[src/rtl/decoder_select_sequencer.sv]
// decoder_select_sequencer
// Upstream driver for a 2-to-4 decoder with enable. A 2-bit target address
// is accepted over a 4-phase req/ack handshake and latched. en is then held
// high for max(hold,1) clocks with x1/x0 stable. All outputs are registered.
// Optional feature macro: SEQ_AUTOSCAN_EN (adds 'scan' input; idle-time
// self-running SELECTs that step through the addresses without ack).
module decoder_select_sequencer #(
    parameter int HOLD_W = 4
) (
    input  logic              clock,
    input  logic              reset_,
    input  logic              req,
    input  logic [1:0]        addr,
    input  logic [HOLD_W-1:0] hold,
`ifdef SEQ_AUTOSCAN_EN
    input  logic              scan,
`endif
    output logic              en,
    output logic              x1,
    output logic              x0,
    output logic              busy,
    output logic              ack
);

    typedef enum logic [1:0] {
        IDLE   = 2'd0,
        SELECT = 2'd1,
        DONE   = 2'd2
    } state_t;

    state_t            state;
    logic [HOLD_W-1:0] cnt;
    logic [HOLD_W-1:0] hold_eff;

    // A hold of zero still gives a one-cycle enable pulse
    assign hold_eff = (hold == '0) ? {{(HOLD_W-1){1'b0}}, 1'b1} : hold;

`ifdef SEQ_AUTOSCAN_EN
    logic       auto_run;   // current SELECT was self-started, skips DONE
    logic [1:0] next_addr;

    assign next_addr = {x1, x0} + 2'd1;
`endif

    // Sequencer FSM; every output is a register so the decoder never sees glitches
    always_ff @(posedge clock or negedge reset_) begin
        if (!reset_) begin
            state    <= IDLE;
            cnt      <= '0;
            en       <= 1'b0;
            x1       <= 1'b0;
            x0       <= 1'b0;
            busy     <= 1'b0;
            ack      <= 1'b0;
`ifdef SEQ_AUTOSCAN_EN
            auto_run <= 1'b0;
`endif
        end else begin
            case (state)
                IDLE: begin
                    if (req) begin
                        {x1, x0} <= addr;
                        cnt      <= hold_eff;
                        en       <= 1'b1;
                        busy     <= 1'b1;
                        state    <= SELECT;
`ifdef SEQ_AUTOSCAN_EN
                        auto_run <= 1'b0;
                    end else if (scan) begin
                        {x1, x0} <= next_addr;
                        cnt      <= hold_eff;
                        en       <= 1'b1;
                        busy     <= 1'b1;
                        auto_run <= 1'b1;
                        state    <= SELECT;
`endif
                    end
                end
                SELECT: begin
                    // Inputs are ignored here; the latched address and count rule
                    cnt <= cnt - 1'b1;
                    if (cnt == {{(HOLD_W-1){1'b0}}, 1'b1}) begin
                        en <= 1'b0;
`ifdef SEQ_AUTOSCAN_EN
                        if (auto_run) begin
                            auto_run <= 1'b0;
                            busy     <= 1'b0;
                            state    <= IDLE;
                        end else begin
                            ack   <= 1'b1;
                            state <= DONE;
                        end
`else
                        ack   <= 1'b1;
                        state <= DONE;
`endif
                    end
                end
                DONE: begin
                    // Wait for the requester's low phase before re-arming
                    if (!req) begin
                        ack   <= 1'b0;
                        busy  <= 1'b0;
                        state <= IDLE;
                    end
                end
                default: begin
                    en    <= 1'b0;
                    ack   <= 1'b0;
                    busy  <= 1'b0;
                    state <= IDLE;
                end
            endcase
        end
    end

endmodule

[config.mk]
export PLATFORM = asap7
export DESIGN_NAME = decoder_select_sequencer
export DESIGN_NICKNAME = d
export VERILOG_FILES = /design/src/rtl/decoder_select_sequencer.sv
export SDC_FILE = /design/constraint.sdc
export NUM_CORES = 1
export LEC_CHECK = 0
export BUFFER_PORTS_ARGS = -buffer_cell BUFx2_ASAP7_75t_R
export CAP_MARGIN = 20
export CORE_MARGIN = 1
export CORE_UTILIZATION = 50
export CORNER = TC
export DETAILED_ROUTE_END_ITERATION = 12
export PLACE_DENSITY = 0.82
export SYNTH_ARGS = -nofsm -noshare
export SYNTH_HDL_FRONTEND = slang
export SYNTH_SLANG_ARGS = --single-unit
export TNS_END_PERCENT = 1
[constraint.sdc]
# times in ps, capacitances in fF
create_clock -name clock -period 600 [get_ports clock]
set_clock_uncertainty 5 [all_clocks]
set_input_delay 30 -clock clock [delete_from_list [all_inputs] [get_ports clock]]
set_output_delay 30 -clock clock [all_outputs]
set_load 5 [all_outputs]
# Word level (Yosys, flattened, before mapping)
# Cells that the tools add are included.
op_classes:
  add_sub_neg: 1
  eq_ne: 6
  mux: 14
  bitwise: 3
  n_reduce_logical: 9
ops:
  columns: ["op", "n"]
  rows:
  - ["$reduce_and A3 Y1", 4]
  - ["$pmux W1 S3", 3]
  - ["$mux W4", 2]
  - ["$pmux W4 S2", 1]
  - ["$mux W2", 3]
  - ["$ne A2 B2 Y1 const B", 3]
  - ["$pmux W2 S3", 1]
  - ["$eq A4 B1 Y1 const B", 1]
  - ["$logic_not A4 Y1", 1]
  - ["$mux W1", 4]
  - ["$reduce_and A2 Y1", 2]
  - ["$sub A4 B1 Y4 const B", 1]
  - ["$not A1 Y1", 3]
  - ["$eq A2 B1 Y1 const B", 1]
  - ["$eq A2 B2 Y1 const B", 1]
  - ["$logic_not A2 Y1", 1]
  - ["$reduce_bool A2 Y1", 1]
totals:
  ff_bits: 11
  inputBits: 9
  out_inout_bits: 5
  elab_cells: 40

# Depth between registers and ports, before layout
# Gate-level depths: netlist of the first run.
logic_depth:
  ltp_word: 4
  mapped_depth: 4
  depth_no_buf: 4

# Least setup slack after synthesis of the first run
# No wires, ideal clock.
synth_path:
  kind: "reg2reg"
  from: "reg state[0]"
  to: "reg cnt[2]"
  setup_ps: 27.5
  arrival_ps: 167.3
  required_ps: 567.5
  path_slack_ps: 400.3
  path_stages_with_launch: 5
  path_buffers: 0
  synth_period_minus_slack_ps: 199.7
  cell_sequence: "DFFASRHQNx1 > INVx1 > AND3x1 > OAI21x1 > OAI22x1"
synth_between:
  elab_chain_len: 3
  word_cells_on_any_way: 6
  cone_classes: "eq/ne (2); mux (1); reduce/logical (3)"
synth_rtl:
  columns: ["element", "line_no", "source"]
  rows:
  - ["start, declared", "31", "state_t state;"]
  - ["start signal, assigned", "48", "state <= IDLE;"]
  - ["start signal, assigned", "66", "state <= SELECT;"]
  - ["start signal, assigned", "95", "state <= DONE;"]
  - ["$eq A2 B1 Y1 / $logic_not A2 Y1 (equally long branches)", "59", "case (state)"]
  - ["$reduce_bool A2 Y1 (no source line) / $ne A2 B2 Y1 (equally long branches)", null, null]
  - ["$reduce_and A2 Y1 (no source line)", null, null]
  - ["end signal, assigned", "63", "cnt <= hold_eff;"]
  - ["end signal, assigned", "81", "cnt <= cnt - 1'b1;"]
  - ["end, declared", "32", "logic [HOLD_W-1:0] cnt;"]
# Parallel ways exist; a longest one is shown, timed or not.
# A chain may end at the register's enable or synchronous reset.

# Worst setup path after layout of the first run
layout_path:
  from: "reg state[1]"
  to: "reg cnt[0]"
# Same word-level chain as after synthesis.

==> out/metrics.cfg, run 1 <==
[critical_path]
max_stage_delay_ps = 106
crit_path_end_kind = flip-flop
timing_worst_setup_path_type = flip-flop to flip-flop
cp.arrival_ps = 269
timing.reg2reg.worst_path_depth = 4
worst-path-max-fanout = 12
slowest_stage = DFFASRHQNx1
worstPathRequired_ps = 629
critical_path.cell_chain = AND3x4, INVx2, OR3x1, OA211x2
crit_path_cell_count = 4
crit_family = flip-flops
worstPathBufferInverterCount = 1
worst_setup_path_start_kind = flip-flop

[synthesis]
synthesis.area_um2 = 8.40
post_synth_xor_area_fraction = 0
yosysWarnings = 1
post_synth_inst_count = 58
yosys.area_share.simple = 0.139
synth_seq_area_share = 0.497
netlist-cell-type-count = 20
combinational_family_with_the_most_area_after_synthesis = compound AO/OA/AOI/OAI gates
post_synth_fa_ha_maj_area_fraction = 0.0156
post_synthesis_compound_gate_area_fraction = 0.269
post_synth.cell_area_avg_um2 = 0.145
synth.ff_latch_count = 11

[clocking]
cts_max_path_buffers = 2
cts_inserted_buffers = 3
clock_tree_from_tritoncts = built
cts.repair_timing.setup_buffer_count = 0
clk_latency_ps = 40
worst_setup_hold_path_clk_slew_ps = 19
cts.root.buffer_cell = BUFx2
clock_sink_count = 11
h-tree-depth = 1

[die]
chipWidth_um = 6.10
die-area_um2 = 37.2
ioPinCount = 14
die_height_um = 6.10
core_area_um2 = 15.3
row_count = 14
start_util = 0.549

[pwr]
p_leak_nw = 6.61
p_per_area_nw_per_um2 = 12000
vdd.ir_drop.worst_mv = 3.06

[finish]
mostFrequentLayoutCell = BUFx2
final_cell_area_um2 = 10.9
area_overhead_of_the_layout_relative_to_synthesis_pct = 30.4
layout.cells.most_common_list = BUFx2, INVx1, DFFASRHQNx1, TIEHIx1, OA21x2
antenna_cells = 0
finalNetCount = 96
fin_cells = 114
final_layout_size_suffix_gt1_frac = 0.372
layout.filler_cells = 89

[global_routing]
wire_length_of_the_first_global_routing_pass_um = 246
grt_overflow = 0
grt_pass1_vias = 613
grt_util_all_layers = 0.0565
maximum_number_of_pins_on_one_net_before_global_route_repair = 13

[detailed_routing]
m3_length_um = 68
routedWlPerCell_um = 1.25
route.antenna.remaining_nets = 0
routed_via_density = 5.32
m4RoutedLength_um = 11
drt-total-wl_um = 143
detail_route.drc_violations = 0
num_vias = 606
drt-pass1-iter-count = 3
initialDrtViolationCount = 4
detail_route.wirelength.m2_um = 51

[flow_run]
max_cap_violations = 0

[sta]
grt_setup_unrepaired = no
finalCriticalPeriod_ps = 240
setup_viol = 0
slew-limit-headroom = 0.646
max_freq_mhz = 4170
final_min_period_over_clock_period = 0.399
final-hold-violation-count = 0
timing.final.max_slew_violations = 0
worst_slew_pin_slew_ps = 113
timing.setup.tns_ps = 0

[worst_hold_path]
hold-path-cell-count = 2
hp-class = primary input to flip-flop

[placement]
placed_wire_length_estimate_um = 115
dpl.cell_count = 108
gp_congestion = 0.481
placedInstanceArea_um2 = 10.5
io_buffer_count = 13

[status]
run_status = finished, final reports clean

[registers in the layout, summed over array words and instances, names as in the netlist]
signal	cells
cnt	4
busy	1
x0	1
x1	1
state	2
en	1
ack	1
[cell usage after synthesis]
library cell  count  area [µm²]
INVx1            11       0.481
OAI21x1           3       0.350
AND3x1            2       0.175
AO32x1            2       0.233
AO22x2            2       0.292
MAJx2             1       0.131
DFFASRHQNx1      11        4.17
OA21x2            5       0.510
AOI21x1           1       0.117
OA211x2           1       0.117
AND3x4            1       0.204
AO21x1            4       0.350
OAI22x1           2       0.292
OR3x1             2       0.175
BUFx3             1      0.0875
NAND2x1           3       0.262
AND2x2            2       0.175
INVx2             1      0.0583
NOR2x1            2       0.175
TIEHIx1           1      0.0437
[per-stage QoR]
stage	utilization	setup WS (ps)	power [mW]	hold slack, ps
2_1_floorplan	-	400	0.107	3.84
3_3_place_gp	0.687	366	0.117	29.1
3_5_place_dp	0.687	362	0.119	29.0
4_1_cts	0.715	360	0.132	3.92
5_1_grt	0.715	355	0.136	2.00
6_report	0.715	360	0.132	4.29
[repair_timing]
action                    CTS  global route
hold endpoints to repair   11             0
gates resized for setup     0             0
hold buffers                2             0
[path summary, 6_finish.rpt]
kind / start / to / slack [ps]
worst max-delay path: state[1] / cnt[0] / 360
worst min-delay path: addr[1] / x1 / 4
worst max register to register: state[1] / cnt[0] / 360
worst min register to register: cnt[2] / cnt[2] / 56
max in group asynchronous: reset_ / en / 560
min in group asynchronous: reset_ / cnt[2] / 11
[cell families after synthesis]
logic type,Yosys count
AOI/OAI and AO/OA,20
adders and majority gates,1
buffers and inverters,13
DFF,11
other,1
and+or+nand+nor,12
[per-layer routing]
metal	vias up	track usage	share of wire
M1	239	-	-
M2	320	0.111	0.36
M3	33	0.107	0.48
M4	14	0.0283	0.077
M5	0	0.0340	0.077
M6	0	0	0
M7	-	0	0
[power by group]
| part | switching, mW | leakage [nW] | total, mW | internal [mW] |
|---|---|---|---|---|
| combinational | 0.0349 | 4.41 | 0.0679 | 0.0330 |
| clock | 0.00681 | 0.273 | 0.0136 | 0.00674 |
| sequential | 0.0123 | 1.93 | 0.0504 | 0.0381 |
[area by class of cell]
class / instances / area [µm²] / area share
Multi-Input combinational cell: 33 / 3.56 / 0.325
Inverter: 12 / 0.539 / 0.0493
Sequential cell: 11 / 4.17 / 0.381
Tap cell: 28 / 0.816 / 0.0746
Tie cell: 11 / 0.481 / 0.0439
Clock buffer: 4 / 0.292 / 0.0266
Timing Repair Buffer: 15 / 1.09 / 0.0999
Note: power is estimated with default switching activity, not from simulation.
==> inputs of run 2 (changes only) <==
--- a/config.mk
+++ b/config.mk
@@ -8,10 +8,10 @@
 export BUFFER_PORTS_ARGS = -buffer_cell BUFx2_ASAP7_75t_R
 export CAP_MARGIN = 20
 export CORE_MARGIN = 1
-export CORE_UTILIZATION = 50
+export CORE_UTILIZATION = 47
 export CORNER = TC
 export DETAILED_ROUTE_END_ITERATION = 12
-export PLACE_DENSITY = 0.82
+export PLACE_DENSITY = 0.81
 export SYNTH_ARGS = -nofsm -noshare
 export SYNTH_HDL_FRONTEND = slang
 export SYNTH_SLANG_ARGS = --single-unit
==> constraint.sdc (replaced) <==
# times in ps, capacitances in fF
create_clock -name clock -period 220 [get_ports clock]
set_clock_uncertainty 5 [all_clocks]
set_input_delay 11 -clock clock [delete_from_list [all_inputs] [get_ports clock]]
set_output_delay 11 -clock clock [all_outputs]
set_load 5 [all_outputs]
==> run 2 against run 1 <==
Sequential share of layout area decreased by 1.5 points. Non-clock buffer count increased by 5. Maximum frequency increased by 15%. Hold slack got worse by 1.3 ps. Cell count increased by 6.1%. Clock power increased to 2.8 times the previous value. Combinational power increased to 2.9 times the previous value. Critical path depth unchanged. Worst setup slack got worse by 350 ps. Largest power group unchanged.
==> out/metrics.cfg, run 2 (synthesis gave the netlist of run 1 again) <==
[finish]
final_layout_size_suffix_gt1_frac = 0.407  ; +0.0345
mostFrequentLayoutCell = BUFx2
final_util = 0.676  ; -0.0390
reg.largest.list = cnt: 4 flops, state: 2 flops
finalNetCount = 101  ; +5.2%
seq_area_um2 = 4.17  ; unchanged
layout.cells.most_common_list = BUFx2, INVx1, DFFASRHQNx1, TIEHIx1, OA21x2
antenna_cells = 0  ; unchanged
largest_register_ff_count = 4  ; unchanged
layout.filler_cells = 84  ; -5.6%
multiInputGateArea_um2 = 3.56  ; unchanged
area_overhead_of_the_layout_relative_to_synthesis_pct = 35.6
fin_cells = 121  ; +6.1%
largest_register = cnt

[sta]
grt_setup_unrepaired = no
max_freq_mhz = 4780  ; +15%
final_min_period_over_clock_period = 0.950  ; +0.551
worst_slew_pin_slew_ps = 63.2  ; -50.1 ps
final-hold-violation-count = 0  ; unchanged
setup_viol = 0  ; unchanged
timing.setup.tns_ps = 0  ; unchanged
worst_hold_slack_ps = 3.02  ; -1.27 ps
timing.final.max_slew_violations = 0  ; unchanged
slew-limit-headroom = 0.802  ; +0.157
finalCriticalPeriod_ps = 209  ; -30.5 ps

[global_routing]
wire_length_of_the_first_global_routing_pass_um = 230  ; -6.5%
grt_pass1_vias = 619  ; +0.98%
grt_overflow = 0  ; unchanged
grt_util_all_layers = 0.0503  ; -0.00621
maximum_number_of_pins_on_one_net_before_global_route_repair = 12  ; -1

[flow_run]
max_cap_violations = 0  ; unchanged

[critical_path]
r2r_end = cnt[2]
worst-path-max-fanout = 8  ; -4
worst_setup_path_start_kind = flip-flop
worstPathRequired_ps = 236  ; -394 ps
timing_worst_setup_path_type = flip-flop to flip-flop
timing.reg2reg.worst_path_depth = 4  ; unchanged
setup.reg_to_reg.worst_slack_ps = 11  ; -350 ps
cp.arrival_ps = 225  ; -44 ps
crit_path_end_kind = flip-flop
r2r-start = state[0]

[worst_hold_path]
hold-path-cell-count = 3  ; +1
worst_hold_path.endpoint = x1
hp-class = primary input to flip-flop
holdCritStartpoint = addr[1]

[detailed_routing]
routed_via_density = 5.21  ; -1.9%
num_vias = 631  ; +4.1%
m4RoutedLength_um = 14  ; +27%
m3_length_um = 70  ; +2.9%
detail_route.drc_violations = 0  ; unchanged
detail_route.wirelength.m2_um = 50  ; -2.0%
route.antenna.remaining_nets = 0  ; unchanged
routedWlPerCell_um = 1.19  ; -5.1%
drt-pass1-iter-count = 2  ; -1
drt-total-wl_um = 144  ; +0.70%
initialDrtViolationCount = 1  ; -3

[die]
row_count = 15  ; +1
ioPinCount = 14  ; unchanged
die_height_um = 6.23  ; +2.1%
die-area_um2 = 38.8  ; +4.3%
core_area_um2 = 16.8  ; +10%
chipWidth_um = 6.23  ; +2.1%
start_util = 0.499  ; -0.0499

[pwr]
report.power.total_uw = 362  ; +180%
p_leak_nw = 7.06  ; +6.8%
p_per_area_nw_per_um2 = 31800  ; +160%
vdd.ir_drop.worst_mv = 9.03  ; +190%

[clocking]
cts_max_path_buffers = 2  ; unchanged
cts.repair_timing.setup_buffer_count = 0  ; unchanged
clock_sink_count = 11  ; unchanged
cts_inserted_buffers = 3  ; unchanged
cts.root.buffer_cell = BUFx2
h-tree-depth = 1  ; unchanged
clock_tree_from_tritoncts = built
worst_setup_hold_path_clk_slew_ps = 20  ; about the same
clk_latency_ps = 40  ; about the same

[status]
run_status = finished, final reports clean

[placement]
io_buffer_count = 13  ; unchanged
placed_wire_length_estimate_um = 110  ; -3.9%
dpl.cell_count = 111  ; +2.8%
gp_congestion = 0.485  ; +0.75%

-- run 2: changes by cell type in the layout (fill, tap and decap cells not counted), sizes merged --
| cell | before | now |
|---|---|---|
| BUF | 19 | 24 |
-- run 2: stage by stage --
step / area [µm²] / setup slack, ps
after floorplan: 8.84 / 20.3
after global placement: 10.7 / 15.8
after detailed placement: 10.7 / 11.8
after CTS: 11.4 / 13.8
after global routing: 11.4 / 3.86
final: 11.4 / 10.9
-- run 2: area by class of cell --
| class | instances | area share |
|---|---|---|
| sequential | 11 | 0.366 |
| multi-input combinational | 33 | 0.312 |
| tie | 11 | 0.0423 |
| tap | 30 | 0.0768 |
| inverter | 12 | 0.0474 |
| clock buffer | 4 | 0.0256 |
| timing repair buffer | 20 | 0.129 |
-- run 2: worst max path at each step --
stage          startpoint  endpoint  slack, ps  depth (start not counted)
6_report         state[0]    cnt[2]         11                          4
4_1_cts          state[0]    cnt[2]         14                          4
3_5_place_dp     state[0]    cnt[2]         12                          4
5_1_grt          state[0]    cnt[2]          4                          4
3_3_place_gp     state[0]    cnt[2]         16                          4
2_1_floorplan    state[0]    cnt[2]         20                          4
-- run 2: critical path, cell delays in order (launching register included) --
cell,delay (ps)
DFFASRHQNx1,76
INVx1,43
AND3x1,36
OAI21x1,14
OAI22x1,16
-- run 2: timing repair --
action                                 in CTS  in global routing
hold buffers                                6                  0
endpoints found under the hold margin      14                  0
gates resized for setup                     0                  0
-- run 2: per-layer routing --
metal,up-vias,global-route usage,share of wire
M3,35,0.101,0.49
M1,249,-,-
M7,-,0,0
M4,12,0.0185,0.097
M5,0,0.0273,0.069
M6,0,0,0
M2,335,0.100,0.35
-- run 2: where the power goes --
| part | total, mW | internal [mW] | switching, mW |
|---|---|---|---|
| logic | 0.196 | 0.0931 | 0.103 |
| clock network | 0.0377 | 0.0184 | 0.0193 |
| registers | 0.128 | 0.104 | 0.0246 |
| total | 0.362 | 0.215 | 0.147 |
==> inputs of run 3 (changes only) <==
==> constraint.sdc (replaced) <==
# times in ps, capacitances in fF
create_clock -name clock -period 169 [get_ports clock]
set_clock_uncertainty 5 [all_clocks]
set_input_delay 8.45 -clock clock [delete_from_list [all_inputs] [get_ports clock]]
set_output_delay 8.45 -clock clock [all_outputs]
set_load 5 [all_outputs]
==> run 3 against run 2 <==
The flow now finishes with violations (setup timing). Register-to-register slack lost 38 ps. Sequential share of layout area down 3.6 points. Cell area increased by 11%. First-iteration DRC count increased to 8.0 times the previous value. Critical path depth stayed put. Die area unchanged. Via count rose by 10%. Utilization grew 7.4 points. Cell count rose by 9.1%. Sequential cell count is the same. Count of clock-buffer cells in the layout is the same. Critical path type unchanged. Largest power group unchanged. Highest routed layer unchanged.
==> out/metrics.cfg, run 3 (synthesis gave the netlist of run 1 again) <==
[sta]
final-hold-violation-count = 0  ; unchanged
final.setup.worst_slack_ps = -26.6  ; -37.5 ps
setup_viol = 11  ; +11
worst_hold_slack_ps = 2.68  ; -0.340 ps
max_freq_mhz = 5110  ; +6.9%
timing.final.max_slew_violations = 0  ; unchanged
grt_setup_unrepaired = yes
finalCriticalPeriod_ps = 196  ; -13.5 ps
worst_slew_pin_slew_ps = 53.0  ; -10.2 ps
final_min_period_over_clock_period = 1.16  ; +0.207
slew-limit-headroom = 0.834  ; +0.0319

[clocking]
cts_inserted_buffers = 3  ; unchanged
cts.root.buffer_cell = BUFx2
worst_setup_hold_path_clk_slew_ps = 22  ; about the same
cts_max_path_buffers = 2  ; unchanged
clock_sink_count = 11  ; unchanged
h-tree-depth = 1  ; unchanged
clock_tree_from_tritoncts = built
clk_latency_ps = 41  ; about the same

[worst_hold_path]
holdCritStartpoint = hold[1]
worst_hold_path.endpoint = cnt[1]
hold-path-cell-count = 3  ; unchanged
hp-class = primary input to flip-flop

[critical_path]
critical_path.cell_chain = AND2x2, AND3x1, OAI21x1, AO22x2
worst-path-max-fanout = 5  ; -3
r2r_end = cnt[3]
worst_setup_path_start_kind = flip-flop
slowest_stage = DFFASRHQNx1
timing.reg2reg.worst_path_depth = 4  ; unchanged
timing_worst_setup_path_type = flip-flop to flip-flop
setup.reg_to_reg.worst_slack_ps = -27  ; -38 ps
max_stage_delay_ps = 79  ; +4 ps
cp.arrival_ps = 217  ; -7 ps
worstPathRequired_ps = 191  ; -45 ps
r2r-start = cnt[0]
crit_path_end_kind = flip-flop

[detailed_routing]
m4RoutedLength_um = 14  ; unchanged
highest-signal-layer = M5
routedWlPerCell_um = 1.27  ; +6.3%
detail_route.wirelength.m2_um = 57  ; +14%
num_vias = 696  ; +10%
routed_via_density = 5.27  ; +1.1%
detail_route.drc_violations = 0  ; unchanged
route.antenna.remaining_nets = 0  ; unchanged
drt-pass1-iter-count = 2  ; unchanged
drt-total-wl_um = 167  ; +16%
m3_length_um = 82  ; +17%
initialDrtViolationCount = 8  ; +7

[die]
die-area_um2 = 38.8  ; unchanged
ioPinCount = 14  ; unchanged
start_util = 0.499  ; unchanged
core_area_um2 = 16.8  ; unchanged
row_count = 15  ; unchanged
chipWidth_um = 6.23  ; unchanged
die_height_um = 6.23  ; unchanged

[status]
violations = setup timing
run_status = complete, but fails checks

[global_routing]
wire_length_of_the_first_global_routing_pass_um = 266  ; +16%
grt_pass1_vias = 694  ; +12%
grt_util_all_layers = 0.0594  ; +0.00913
grt_overflow = 0  ; unchanged
maximum_number_of_pins_on_one_net_before_global_route_repair = 12  ; unchanged

[finish]
final_layout_size_suffix_gt1_frac = 0.510  ; +0.103
largest_register = cnt
layout.cells.most_common_list = BUFx2, DFFASRHQNx1, TIEHIx1
largest_register_ff_count = 4  ; unchanged
area_overhead_of_the_layout_relative_to_synthesis_pct = 50.3
finalNetCount = 112  ; +11%
mostFrequentLayoutCell = BUFx2
antenna_cells = 0  ; unchanged
reg.largest.list = cnt: 4 flops, state: 2 flops

[pwr]
p_per_area_nw_per_um2 = 42000  ; +32%
vdd.ir_drop.worst_mv = 11.3  ; +25%
p_leak_nw = 9.04  ; +28%

[placement]
gp_congestion = 0.475  ; -2.0%
placed_wire_length_estimate_um = 126  ; +14%
pre_cts_slack_ps = -24.1  ; -35.9 ps
io_buffer_count = 13  ; unchanged

[flow_run]
max_cap_violations = 0  ; unchanged

## run 3: cell types whose count changed in the layout (fill, tap and decap cells not counted), sizes merged
| cell | change |
|---|---|
| BUF | +11 |
## run 3: worst max-delay path by stage
stage | cells after the start | startpoint | to
3_3_place_gp | 4 | state[0] | cnt[2]
6_report | 4 | cnt[0] | cnt[3]
4_1_cts | 4 | state[0] | ack
2_1_floorplan | 4 | state[0] | cnt[0]
3_5_place_dp | 4 | state[0] | cnt[2]
5_1_grt | 4 | state[0] | cnt[2]
## run 3: cell type report
type                            instances  area, µm²
Clock buffer                            4      0.292
Fill cell                              84       4.21
Inverter                               12      0.569
Multi-Input combinational cell         33       3.67
Sequential cell                        11       4.17
Tap cell                               30      0.875
Tie cell                               11      0.481
Timing Repair Buffer                   31       2.57
## run 3: power breakdown
group | switching [mW] | internal (mW)
logic | 0.156 | 0.158
registers | 0.0303 | 0.135
clock network | 0.0265 | 0.0240
total | 0.213 | 0.317
## run 3: what timing repair did
item / in CTS / in global routing
setup endpoints to repair: 11 / 11
endpoints found under the hold margin: 14 / 2
pin swaps: 1 / 2
hold buffers: 7 / 2
gates resized for setup: 0 / 3
setup buffers: 1 / 0
## run 3: worst max-delay path: cells and delay by family, from the launching register on
kind / cells / cell delay (ps)
DFF: 1 / 79
AOI/OAI and AO/OA: 2 / 44
and+or+nand+nor: 2 / 53
## run 3: per-layer routing
| layer | vias to the layer above | GRT usage |
|---|---|---|
| M6 | 0 | 0 |
| M5 | 0 | 0.0416 |
| M7 | - | 0 |
| M4 | 15 | 0.0220 |
| M1 | 271 | - |
| M2 | 364 | 0.114 |
| M3 | 46 | 0.116 |
## run 3: metrics by stage
step | utilization | power [mW] | cells | cell area, µm² | setup TNS, ps
after floorplan | - | 0.380 | 68 | 8.85 | -83.3
after global placement | 0.681 | 0.456 | 118 | 11.5 | -138
after detailed placement | 0.681 | 0.461 | 118 | 11.5 | -164
after CTS | 0.733 | 0.517 | 130 | 12.3 | -183
after global routing | 0.750 | 0.545 | 132 | 12.6 | -250
final | 0.750 | 0.530 | 132 | 12.6 | -200
